**config.mk**
```make
export PLATFORM = asap7
export DESIGN_NAME = uart_tx_feeder
export DESIGN_NICKNAME = d
export VERILOG_FILES = /design/src/rtl/uart_tx_feeder.sv
export SDC_FILE = /design/constraint.sdc
export NUM_CORES = 1
export LEC_CHECK = 0
export BUFFER_PORTS_ARGS = -buffer_cell BUFx2_ASAP7_75t_R
export CAP_MARGIN = 20
export CORE_ASPECT_RATIO = 1.25
export CORE_UTILIZATION = 65
export CORNER = TC
export DETAILED_ROUTE_END_ITERATION = 16
export GPL_TIMING_DRIVEN = 0
export PLACE_DENSITY = 0.94
export SLEW_MARGIN = 30
export SYNTH_ARGS = -nofsm -noshare
export SYNTH_HDL_FRONTEND = slang
export SYNTH_SLANG_ARGS = --single-unit
```
**constraint.sdc**
```tcl
# times in ps, capacitances in fF
create_clock -name Clk -period 910 [get_ports Clk]
set_input_delay 91 -clock Clk [delete_from_list [all_inputs] [get_ports Clk]]
set_output_delay 91 -clock Clk [all_outputs]
set_load 1 [all_outputs]
```
**src/rtl/uart_tx_feeder.sv**
```systemverilog
// Byte FIFO plus frame sequencer feeding the UART transmitter: buffers core writes
// and presents one byte at a time with the send opcode until TxDone rises.
module uart_tx_feeder #(
    parameter int unsigned DEPTH       = 16,
    parameter logic [5:0]  SEND_OPCODE = 6'b000001,
    parameter logic [5:0]  IDLE_OPCODE = 6'b000000
) (
    input  logic                     Clk,
    input  logic                     Reset,
    input  logic                     Wr_en,
    input  logic [7:0]               Wr_data,
    input  logic                     TxDone,
    output logic [5:0]               Opcode,
    output logic [7:0]               Data_send,
    output logic                     Full,
    output logic                     Empty,
    output logic [$clog2(DEPTH):0]   Count,
    output logic                     Busy,
    output logic                     Overflow
);

    localparam int unsigned AW = $clog2(DEPTH);
    localparam int unsigned CW = AW + 1;

    typedef enum logic [1:0] {
        IDLE = 2'd0,
        SEND = 2'd1,
        GAP  = 2'd2
    } state_t;

    state_t          state;
    logic [7:0]      mem [DEPTH];
    logic [AW-1:0]   wr_ptr;
    logic [AW-1:0]   rd_ptr;
    logic            txdone_q;
    logic            wr_ok;
    logic            pop;
    logic            done_rise;
    logic [CW-1:0]   count_nxt;

    // Full/Empty are the registered flags from the previous edge, so a same-edge pop
    // never makes room for a write.
    always_comb begin
        wr_ok     = Wr_en & ~Full;
        pop       = (state == IDLE) & ~Empty;
        done_rise = TxDone & ~txdone_q;
        count_nxt = Count + CW'(wr_ok) - CW'(pop);
    end

    always_ff @(posedge Clk) begin
        if (wr_ok) begin
            mem[wr_ptr] <= Wr_data;
        end
    end

    always_ff @(posedge Clk) begin
        if (Reset) begin
            state     <= IDLE;
            Opcode    <= IDLE_OPCODE;
            Data_send <= 8'h00;
            Count     <= '0;
            Empty     <= 1'b1;
            Full      <= 1'b0;
            Busy      <= 1'b0;
            Overflow  <= 1'b0;
            wr_ptr    <= '0;
            rd_ptr    <= '0;
            txdone_q  <= 1'b0;
        end else begin
            txdone_q <= TxDone;
            Count    <= count_nxt;
            Full     <= (count_nxt == CW'(DEPTH));
            Empty    <= (count_nxt == '0);
            if (wr_ok) begin
                wr_ptr <= wr_ptr + AW'(1);
            end
            if (Wr_en && Full) begin
                Overflow <= 1'b1;
            end

            // GAP guarantees one idle opcode cycle between consecutive frames.
            case (state)
                IDLE: begin
                    Opcode <= IDLE_OPCODE;
                    Busy   <= 1'b0;
                    if (pop) begin
                        Data_send <= mem[rd_ptr];
                        rd_ptr    <= rd_ptr + AW'(1);
                        Opcode    <= SEND_OPCODE;
                        Busy      <= 1'b1;
                        state     <= SEND;
                    end
                end
                SEND: begin
                    if (done_rise) begin
                        Opcode <= IDLE_OPCODE;
                        state  <= GAP;
                    end
                end
                GAP: begin
                    Busy  <= 1'b0;
                    state <= IDLE;
                end
                default: begin
                    Opcode <= IDLE_OPCODE;
                    Busy   <= 1'b0;
                    state  <= IDLE;
                end
            endcase
        end
    end

endmodule
```
## Word level (Yosys, flattened, before mapping)

Memory sizes are Yosys's and may differ from the RTL's. A register that Yosys moved wholly into a read port is not among the register bits.
Index checks and enable logic that the tools add are counted.

| cells by class | value |
|---|---|
| $add $sub $neg | 4 |
| mux-type cells | 10 |
| reduce and logical (&&, ||, !) cells | 6 |
| bitwise logic cells | 7 |
| equal/unequal tests | 5 |

Operators by type and width:

| operator | count |
|---|---|
| case mux 6 bit (3 select lines) | 1 |
| adder 4 x 1 -> 4 bit, second input constant | 2 |
| 2-to-1 mux 6 bit | 1 |
| AND reduction 2 bit | 3 |
| adder 5 x 1 -> 5 bit | 1 |
| == test 5 bit, second input constant | 1 |
| zero test 5 bit | 1 |
| subtractor 5 x 1 -> 5 bit | 1 |
| 2-to-1 mux 1 bit | 4 |
| 2-to-1 mux 2 bit | 2 |
| != test 2 bit, second input constant | 2 |
| NOT 1 bit | 4 |
| case mux 2 bit (2 select lines) | 1 |
| AND 1 bit | 3 |
| == test 2 x 1 -> 1 bit, second input constant | 1 |
| == test 2 bit, second input constant | 1 |
| zero test 2 bit | 1 |
| case mux 1 bit (2 select lines) | 1 |
| logical AND 1 bit | 1 |

| word-level totals | value |
|---|---|
| memory bits (writable) | 128 |
| memories | 1 |
| word-level logic and storage cells | 43 |
| bits of input ports | 12 |
| bits in registers | 26 |
| output and inout port bits | 23 |

Memories:

| memory | depth | bits a word | rd ports | clocked after memory_dff | write ports | RTL line | RTL |
|---|---|---|---|---|---|---|---|
| mem | 16 | 8 | 1 | 1 | 1 | 32 | `logic [7:0] mem [DEPTH];` |

## Depth between registers and ports, before layout

Gate-level depths: netlist (run 1).

| logic depth | value |
|---|---|
| depth in word-level cells | 5 |
| mapped depth | 10 |
| depth with buffers taken out | 9 |

## Worst setup path after synthesis (run 1)

Ideal clock, no wire load.

| path | value |
|---|---|
| kind | input to register |
| from | in Wr_en |
| to | reg Full |
| data arrival time | 350.5 ps |
| stages | 9 |
| required time | 889.7 ps |
| path buffers | 1 |
| slack | 539.2 ps |
| library setup time | 20.3 ps |
| cells stage by stage | AND2x4 > BUFx6f > XNOR2x2 > OR2x2 > FAx1 > XNOR2x2 > XNOR2x2 > AND4x1 > AND3x1 |

| between the ends | value |
|---|---|
| cells in the longest elaborated chain, start to end | 4 |

RTL lines:

| item | RTL line | RTL |
|---|---|---|
| start: declaration | 10 | `input logic Wr_en,` |
| AND 1 bit | 44 | `wr_ok = Wr_en & ~Full;` |
| adder 5 x 1 -> 5 bit | 47 | `count_nxt = Count + CW'(wr_ok) - CW'(pop);` |
| subtractor 5 x 1 -> 5 bit | 47 |  |
| == test 5 bit | 72 | `Full <= (count_nxt == CW'(DEPTH));` |
| end signal: assignment | 72 |  |
| end: declaration | 15 | `output logic Full,` |

No other way between the ends.
A chain may end at the register's enable or synchronous reset.

## Worst setup path in the final report (run 1)

| path | value |
|---|---|
| from | reg state[1] |
| to | reg Full |

| between the ends | value |
|---|---|
| cells in the longest elaborated chain, start to end | 4 |

RTL lines:

| item | RTL line | RTL |
|---|---|---|
| start: declaration | 31 | `state_t state;` |
| start signal: assignment | 58 | `state <= IDLE;` |
| start signal: assignment | 91 | `state <= SEND;` |
| start signal: assignment | 97 | `state <= GAP;` |
| zero test 2 bit | 45 | `pop = (state == IDLE) & ~Empty;` |
| AND 1 bit | 45 |  |
| subtractor 5 x 1 -> 5 bit | 47 |  |
| == test 5 bit | 72 |  |

No other way between the ends.

==> metrics.md, run 1 <==
| Metric | Value |
|---|---|
| Outcome | completed |
| Worst-case hold path end point | txdone_q$_SDFF_PP0_ |
| GR Layer Usage M4 | 3.20% |
| Clock slew at reported path FFs | between 15 and 20 ps |
| Worst Setup End Kind | flip-flop |
| Max_cap viols | 0 |
| M2 Resource Use GR | 27.0% |
| Final WL | 2220 um |
| Gpl congestion | ~0.65 |
| Critical path type | reg2reg |
| Root buffer cell | BUFx4 |
| WL/cell | 2.26 um |
| Worst hold path cell count | 2 |
| Nets | just under 900 |
| RR Endpoint | Full$_SDFF_PP0_ |
| Seq cells post-synth | 157 |
| PwrDens | 6520 nW/um^2 |
| DR vias | 7,283 |
| Longest Clk Path Bufs | 2 |
| Total global routing overflow | 0 |
| Peak supply drop | around 2.1 mV |
| Number of I/O pins | 35 |
| Clock skew | 5.04 ps |
| Max Freq | 2610 MHz |
| Die Width | 13.5 um |
| Post-cts repair resize count | 0 |
| TritonCTS clock tree | built |
| Count of unique library cells instantiated by Yosys | 37 |
| Final Instance Count excl. Fillers | between 900 and 1,000 |
| Hold Crit Start | TxDone |
| Die Area | 222 sq um |
| M2 WL | around 740 um |
| WP data required | 981 ps |
| Hold WC Path Type | in2reg |
| Remaining antenna violation count after routing | 0 |
| Final period util | between 40 and 50% |
| Crit path time final | 383 ps |
| Headroom to the max-slew limit | 70.1% |
| Clock Latency Late Sink | about 85 ps |
| Synth Flop Type | DFFHQNx1 |
| RSZ-0062 raised after global routing | false |
| # clock sinks | 157 |
| First-pass GRT wire length | 3410 um |
| Leakage | 118 nW |
| DRT Pass-1 Iters | 4 |
| GRT M3 Usage | 27.3% |
| Setup TNS | 0 ps |
| Share of post-route cells with drive strength above 1 | a little under two fifths |
| Most frequent cells in the layout | DFFHQNx1 (157), NAND2x1 (108), AO21x1 (96), OA21x2 (82), BUFx2 (63) |
| Final Hold Viols | 0 |
| Worst-margin pin slew | 95.6 ps |
| Internal reg-to-reg setup slack | 527 ps |
| CTS Hold Bufs | 0 |
| Final Max Slew Viols | 0 |
| Commonest non-fill, non-tap cell in the layout | DFFHQNx1 |
| Endpoints failing setup | 0 |
| CTS Buf Count | 17 |
| Top Usage Layer GRT | M3 |
| CP arrival | about 450 ps |
| P&R area growth vs syn | 10.6% |
| Synthesized instance count | between 800 and 900 |
| Vias in the first global route | ~6,600 |
| Ys async rst share | 0% |
| M3 wire len | 1160 um |
| Vias per inst | 7.42 |
| M4 routed WL | approximately 260 um |
| Die extent in y | ~16 um |
| Initial core utilization | 65.7% |
| FP Rows | 53 |
| Register area share after synthesis | 42.4% |
| Worst reg-to-reg path cell count | 8 |
| Port bufs | 28 |
| R2R Path Start | state[1]$_SDFFE_PP0P_ |
| Overall Global Routing Usage | 12.6% |
| Placed insts | 950 |
| Syn_area_per_cell | 0.133 sq um |
| Max H-tree Level | 4 |
| Post-CTS setup buffers | 0 |
| Worst-path fanout max | 6 |
| DR DRC count | 0 |
| HPWL Detailed | between 1500 and 2000 um |
| Setup crit start kind | flip-flop |
| Synthesis Warnings | 1 |
| ANT cells | 0 |
| Largest net degree at the start of global routing | 17 |
| Core area | 165 sq um |
| Area of the mapped netlist | roughly 110 sq um |
| DR iter-0 viols | 227 |
-- through the flow --
stage / util (%) / worst slack [ps] / hold slack, ps / total power, mW / instance area (sq um)
floorplan: - / 539 / 62.8 / 0.526 / 108
global placement: 68.9 / 502 / 64.1 / 0.567 / 113
detailed placement: 68.9 / 497 / 64.1 / 0.571 / 113
CTS: 72.6 / 528 / 26.4 / 0.779 / 120
global route: 72.6 / 520 / 23.0 / 0.796 / 120
finish: 72.6 / 527 / 27.7 / 0.780 / 120
-- critical path: stages (launching register included) --
cell and delay [ps]:
DFFHQNx1 73, AND3x2 51, XNOR2x2 42, OR2x2 25
FAx1 37, XNOR2x2 45, XNOR2x2 31, AND4x1 35
AND3x1 26
-- synthesized netlist by cell type, types with 11 or more instances --
| cell | number | area [sq um] |
|---|---|---|
| DFFHQNx1 | 157 | 45.8 |
| NAND2x1 | 108 | 9.45 |
| AO21x1 | 96 | 8.40 |
| OA21x2 | 82 | 8.37 |
| INVx1 | 60 | 2.62 |
| NOR2x1 | 55 | 4.81 |
| AND2x2 | 48 | 4.20 |
| OA211x2 | 41 | 4.78 |
| BUFx2 | 34 | 2.48 |
| OR3x1 | 24 | 2.10 |
| AOI221x1 | 16 | 3.27 |
| BUFx3 | 16 | 1.40 |
| BUFx6f | 11 | 1.60 |
| XNOR2x2 | 11 | 1.76 |
-- worst max-delay path by stage --
stage	startpoint	to	slack, ps
after floorplan	Wr_en	Full$_SDFF_PP0_	539
after global placement	Wr_en	Full$_SDFF_PP0_	502
after detailed placement	Wr_en	Full$_SDFF_PP0_	497
after CTS	state[1]$_SDFFE_PP0P_	Full$_SDFF_PP0_	528
after global routing	state[1]$_SDFFE_PP0P_	Full$_SDFF_PP0_	520
final	state[1]$_SDFFE_PP0P_	Full$_SDFF_PP0_	527
-- routing by layer --
layer  vias to the layer above  part of all wire, %
M1                        2806                    -
M3                         479                   52
M7                           -                 0.27
M2                        3949                   33
M5                           4                  2.3
M6                           2                0.045
M4                          43                   12
-- registers in the layout, summed over array words and instances, names as in the netlist --
name	count
rd_ptr	4
Busy	1
Empty	1
Data_send	8
Overflow	1
mem	128
state	2
Full	1
wr_ptr	4
Opcode	1
txdone_q	1
Count	5
-- power by group --
part / switching [mW] / leakage (nW) / internal [mW] / total (mW)
sequential: 0.0274 / 34.4 / 0.277 / 0.304
clock: 0.0785 / 9.07 / 0.134 / 0.213
combinational: 0.120 / 74.6 / 0.143 / 0.263
total: 0.226 / 118 / 0.553 / 0.780
-- kinds of logic (layout without fill, tap and decap cells) --
family | after synthesis | count (layout) | share of synthesized area (%)
AO/OA/AOI/OAI | 246 | 246 | 24.5
XOR/XNOR | 11 | 11 | 1.63
adder cells (fa/ha/maj) | 1 | 1 | 0.189
buffers and inverters | 133 | 193 | 9.33
flip-flops | 157 | 157 | 42.4
other | 1 | 5 | 0.0405
AND/OR/NAND/NOR | 263 | 263 | 22.0
-- layout make-up --
type                    instances  area [sq um]
plain buffers                  70          7.26
clock buffers                  28          5.83
clock inverters                 4         0.321
fillers                       770          45.1
inverters                      63          2.83
multi-input cells             521          52.2
flip-flops and latches        157          45.8
well taps                     106          3.09
tie cells                       5         0.219
repair buffers                 28          2.04
Power figures use the tool's default switching activity.
==> inputs of run 2 (changes only) <==
- CORE_UTILIZATION: 65 -> 56
- PLACE_DENSITY: 0.94 -> 0.87
- clock period: 910 -> 325 ps (I/O delays scaled with it)
==> run 2 against run 1 <==
Effect of this change:
- clock skew increased by 0.21 ps
- core utilization down 7.7 points
- critical endpoint unchanged
- routed wire length grew 4.8%
- sequential share of layout area fell by 1.2 points
- total power grew to 3.0 times the previous value
- flip-flop and latch count unchanged
- the flow now finishes with violations (negative setup slack)
- cell area up 3.4%
- final cell count is 4.5% higher
- global-route usage shrank 1.3 points
- critical path depth is the same
- highest routed layer is now M5
==> metrics.md, run 2 (synthesized netlist as in run 1, its figures left out) <==
| Metric | Value |
|---|---|
| Setup TNS | -23.3 ps |
| Final Hold Viols | 0 |
| TritonCTS clock tree | built |
| Leakage | around 120 nW |
| Die extent in y | between 15 and 20 um |
| Clock slew at reported path FFs | 16 ps |
| Clock skew | between 5 and 6 ps |
| Gpl congestion | 0.655 |
| Root buffer cell | BUFx4 |
| Post-DP Area | 114 sq um |
| Most frequent cells in the layout | DFFHQNx1 (156), NAND2x1 (108), AO21x1 (96), BUFx2 (87), OA21x2 (82) |
| Nets | about 900 |
| Overall Global Routing Usage | between 10 and 15% |
| CTS Buf Count | 17 |
| First-pass GRT wire length | roughly 3500 um |
| Clock Latency Late Sink | 86 ps |
| Total global routing overflow | 0 |
| Fin worst setup slack | -13.3 ps |
| Max_cap viols | 0 |
| Worst Setup End Kind | flip-flop |
| R2R Path Start | state[1]$_SDFFE_PP0P_ |
| Setup crit start kind | flip-flop |
| Outcome | finished, violations left |
| Max Freq | 2960 MHz |
| Max incr delay on CP | 61 ps |
| CP arrival | between 400 and 500 ps |
| Largest net degree at the start of global routing | 17 |
| Vias per inst | ~7.4 |
| Headroom to the max-slew limit | 69.3% |
| Share of post-route cells with drive strength above 1 | ~40% |
| Final WL | 2330 um |
| Filler instances | 840 |
| Remaining antenna violation count after routing | 0 |
| CP delay by family, top | simple AND/OR/NAND/NOR gates |
| DR iter-0 viols | roughly 140 |
| Largest regs | mem: 128 flops, Data_send: 8 flops, Count: 5 flops |
| Failing checks | negative setup slack |
| Critical Path Most Common Cell | XNOR2x2 |
| Die Width | 14.4 um |
| Commonest non-fill, non-tap cell in the layout | DFFHQNx1 |
| Tot Pwr | 2.30 mW |
| Crit path time final | 338 ps |
| Core area | 190 sq um |
| Final Max Slew Viols | 0 |
| RSZ-0062 raised after global routing | true |
| PwrDens | 18,600 nW/um^2 |
| Max reg flops | between 100 and 150 |
| Crit-path slowest cell | DFFHQNx2 |
| Hold WC Path Type | in2reg |
| Final period util | 104% |
| Hold Crit Start | Reset |
| DP Worst Slack | -41.4 ps |
| DR vias | 7,620 |
| P&R area growth vs syn | 14.4% |
| FP Rows | 57 |
| Register bank with the most flops | mem |
| ANT cells | 0 |
| Max H-tree Level | 4 |
| WL/cell | 2.27 um |
| Number of I/O pins | 35 |
| Longest Clk Path Bufs | 2 |
| Initial core utilization | 56.8% |
| Endpoints failing setup | 3 |
| Final instance area | 124 sq um |
| Crit path from | state[1]$_SDFFE_PP0P_ |
| Peak supply drop | 5.64 mV |
| Worst-path fanout max | 4 |
| Multi-input logic area | 52.3 sq um |
| Critical path type | reg2reg |
| DRT Pass-1 Iters | 4 |
| Reg area | approximately 46 sq um |
| Final Hold Slack | 9.98 ps |
| DR DRC count | 0 |
| Die Area | 253 sq um |
| Worst-margin pin slew | 98.2 ps |
| HPWL Detailed | 1610 um |
| Crit path cell chain | AND3x4 > XNOR2x2 > OR2x2 > FAx1 > XNOR2x2 > XNOR2x2 > AND4x1 > AND3x1 |
| Vias in the first global route | approximately 6,500 |
| Port bufs | 28 |
| # clock sinks | 157 |
| Buf/Inv on CP | 0 |
| WP data required | 395 ps |
run 2: changes by cell type in the layout (fill, tap and decap cells not counted):
cell	delta
DFFHQNx1	-1
INVx5	-1
DFFHQNx2	+1
INVx3	-2
AND3x2	-1
BUFx6f	-1
BUFx10	-1
BUFx3	+13
BUFx24	+3
BUFx4f	+1
BUFx2	+24
AND3x4	+1
run 2: timing repair:
item	4_1_cts	5_1_grt
pin swaps	7	7
hold endpoints to repair	57	24
setup buffers	8	4
cloned	0	0
gates resized for setup	1	1
setup endpoints to repair	3	3
hold buffers	19	6
run 2: per-stage QoR:
| step | util, % | std cells |
|---|---|---|
| 2_1_floorplan | - | 816 |
| 3_3_place_gp | 59.8 | 958 |
| 3_5_place_dp | 59.8 | 958 |
| 4_1_cts | 64.5 | 1016 |
| 5_1_grt | 65.0 | 1026 |
| 6_report | 65.0 | 1026 |
run 2: final timing paths:
check                         endpoint  slack, ps  cells after the start
hold reg to reg   mem[14][0]$_DFFE_PP_         64                      2
setup / recovery       Full$_SDFF_PP0_        -13                      8
hold / removal        Empty$_SDFF_PP1_         10                      4
setup reg to reg       Full$_SDFF_PP0_        -13                      8
run 2: layout make-up:
class / count / share of cell area (%)
tie cells: 5 / 0.177
clock inverters: 1 / 0.0590
multi-input cells: 521 / 42.3
plain buffers: 69 / 5.77
clock buffers: 31 / 5.71
repair buffers: 65 / 3.98
flip-flops and latches: 157 / 37.0
well taps: 114 / 2.69
inverters: 63 / 2.29
run 2: power by group:
group	switching [mW]	total, mW	internal (mW)
registers	0.0752	0.850	0.774
clock network	0.221	0.677	0.456
logic	0.347	0.777	0.430
total	0.643	2.30	1.66
run 2: worst min-delay path, stage by stage:
cell and delay (ps):
BUFx2 15, BUFx2 17, BUFx2 21, AO21x1 21
run 2: per-layer routing:
layer,global-route usage [%],vias to the layer above,wire (um)
M1,-,2878,-
M2,23.7,4187,779
M3,25.4,504,1270
M4,2.36,51,232
M5,2.56,0,45
M6,0,0,0
M7,0,-,0
==> inputs of run 3 (changes only) <==
- MAX_ROUTING_LAYER: default -> M5
==> run 3 against run 2 <==
Effect of this change:
- the flow still finishes with violations (negative setup slack)
- clock power about the same
- setup slack got worse by 0.46 ps
- register-to-register slack about the same
- die area unchanged
- via count decreased by 1.8%
- sequential share of layout area about the same
- routed wire length increased by 0.30%
- critical endpoint unchanged
- count of clock-buffer cells in the layout unchanged
==> metrics.md, run 3 (synthesized netlist as in run 1, its figures left out) <==
| Metric | Value |
|---|---|
| Failing checks | negative setup slack |
| Leakage | ~120 nW |
| Max_cap viols | 0 |
| Critical path type | reg2reg |
| Remaining antenna violation count after routing | 0 |
| Largest net degree at the start of global routing | 17 |
| DR iter-0 viols | ~160 |
| Multi-input logic area | 52.3 sq um |
| WL/cell | 2.27 um |
| Largest regs | mem: 128 flops, Data_send: 8 flops, Count: 5 flops |
| Max Freq | roughly 3000 MHz |
| Hold Crit Start | Reset |
| Filler instances | between 800 and 900 |
| RSZ-0062 raised after global routing | true |
| Vias in the first global route | 6,511 |
| Final period util | 104% |
| Internal reg-to-reg setup slack | -14 ps |
| Worst reg-to-reg path cell count | 8 |
| Clock slew at reported path FFs | 16 ps |
| TritonCTS clock tree | built |
| Max reg flops | 128 |
| Crit path time final | between 300 and 400 ps |
| HPWL Detailed | 1610 um |
| P&R area growth vs syn | 14.4% |
| Gpl congestion | 0.686 |
| Worst-case hold path end point | Empty$_SDFF_PP1_ |
| ANT cells | 0 |
| Worst hold path cell count | 4 |
| Total global routing overflow | 0 |
| FP Rows | 57 |
| Nets | 912 |
| Worst-margin pin slew | 98.8 ps |
| # clock sinks | 157 |
| Die extent in y | between 15 and 20 um |
| Final WL | 2330 um |
| PwrDens | roughly 19,000 nW/um^2 |
| CTS Buf Count | 17 |
| Hold WC Path Type | in2reg |
| Initial core utilization | 56.8% |
| Commonest non-fill, non-tap cell in the layout | DFFHQNx1 |
| Die Width | roughly 14 um |
| Peak supply drop | 5.59 mV |
| Longest Clk Path Bufs | 2 |
| Fin worst setup slack | -13.8 ps |
| Endpoints failing setup | 3 |
| Outcome | finished, violations left |
| Clock skew | 5.86 ps |
| Tot Pwr | 2.30 mW |
| RR Endpoint | Full$_SDFF_PP0_ |
| Final Max Slew Viols | 0 |
| First-pass GRT wire length | 3510 um |
| Max H-tree Level | 4 |
| Headroom to the max-slew limit | about 69% |
| Port bufs | 28 |
| Share of post-route cells with drive strength above 1 | 39.7% |
| DRT Pass-1 Iters | 4 |
| Reg area | between 40 and 50 sq um |
| CP arrival | a little over 400 ps |
| DR DRC count | 0 |
| Clock Latency Late Sink | between 80 and 90 ps |
| Overall Global Routing Usage | 14.6% |
| Vias per inst | 7.30 |
| Most frequent cells in the layout | DFFHQNx1 (156), NAND2x1 (108), AO21x1 (96), BUFx2 (88), OA21x2 (82) |
| DP Worst Slack | -41.4 ps |
| Number of I/O pins | 35 |
| DR vias | 7,485 |
| Setup crit start kind | flip-flop |
| R2R Path Start | state[1]$_SDFFE_PP0P_ |
| Final Hold Viols | 0 |
| Register bank with the most flops | mem |
| Worst Setup End Kind | flip-flop |
| Root buffer cell | BUFx4 |
| Worst-path fanout max | 4 |
| Core area | 190 sq um |
| WP data required | 395 ps |
| Die Area | ~250 sq um |
==> run 3: cell count changes in the layout (fill, tap and decap cells not counted) <==
cell and delta:
BUFx3 -1, BUFx2 +1
==> run 3: metal layers <==
layer / wire (um) / track usage [%] / vias to the layer above
M2: 788 / 23.9 / 4088
M6: 0 / - / 0
M3: 1270 / 25.5 / 468
M7: 0 / - / -
M5: 47 / 2.33 / 0
M4: 228 / 2.38 / 51
M1: - / - / 2878
==> run 3: stage by stage <==
stage / instance area [sq um] / hold slack (ps) / TNS, ps / instances / utilization, %
3_5_place_dp: 114 / 58.3 / -102 / 958 / 59.8
5_1_grt: 124 / 6.65 / -48.9 / 1026 / 64.9
3_3_place_gp: 114 / 57.8 / -92.1 / 958 / 59.8
6_report: 124 / 10.0 / -23.8 / 1026 / 64.9
2_1_floorplan: 108 / 39.5 / -53.5 / 816 / -
4_1_cts: 123 / 0.0752 / -34.1 / 1018 / 64.6
==> run 3: area by class of cell <==
| type | instances | share of cell area [%] |
|---|---|---|
| clock inverter | 1 | 0.0590 |
| sequential | 157 | 37.1 |
| buffer | 69 | 5.77 |
| inverter | 63 | 2.29 |
| multi-input combinational | 521 | 42.3 |
| tap | 114 | 2.69 |
| timing repair buffer | 65 | 3.96 |
| tie | 5 | 0.177 |
| clock buffer | 31 | 5.71 |
==> run 3: repair_timing <==
| item | 4_1_cts | 5_1_grt |
|---|---|---|
| hold endpoints to repair | 57 | 24 |
| pin swaps | 7 | 6 |
| endpoints found under the setup margin | 3 | 3 |
| setup buffers | 9 | 2 |
| hold buffers | 20 | 6 |
| resized for setup | 1 | 1 |
==> run 3: worst max-delay path by stage <==
stage                                     start         endpoint  cells past startpoint
final                     state[1]$_SDFFE_PP0P_  Full$_SDFF_PP0_                      8
after global routing      state[1]$_SDFFE_PP0P_  Full$_SDFF_PP0_                      8
after CTS                 state[1]$_SDFFE_PP0P_  Full$_SDFF_PP0_                      8
after detailed placement  state[1]$_SDFFE_PP0P_  Full$_SDFF_PP0_                      8
after global placement    state[1]$_SDFFE_PP0P_  Full$_SDFF_PP0_                      8
after floorplan           state[1]$_SDFFE_PP0P_  Full$_SDFF_PP0_                      8
==> run 3: worst max-delay path, stage by stage (launching register included) <==
cell,delay (ps)
DFFHQNx2,61
AND3x4,32
XNOR2x2,37
OR2x2,25
FAx1,35
XNOR2x2,45
XNOR2x2,30
AND4x1,32
AND3x1,26
==> run 3: report_power, final <==
group | leakage, nW | total [mW] | switching [mW] | internal [mW]
logic | 77.7 | 0.776 | 0.346 | 0.429
clock network | 10.8 | 0.678 | 0.222 | 0.456
registers | 34.5 | 0.850 | 0.0752 | 0.774
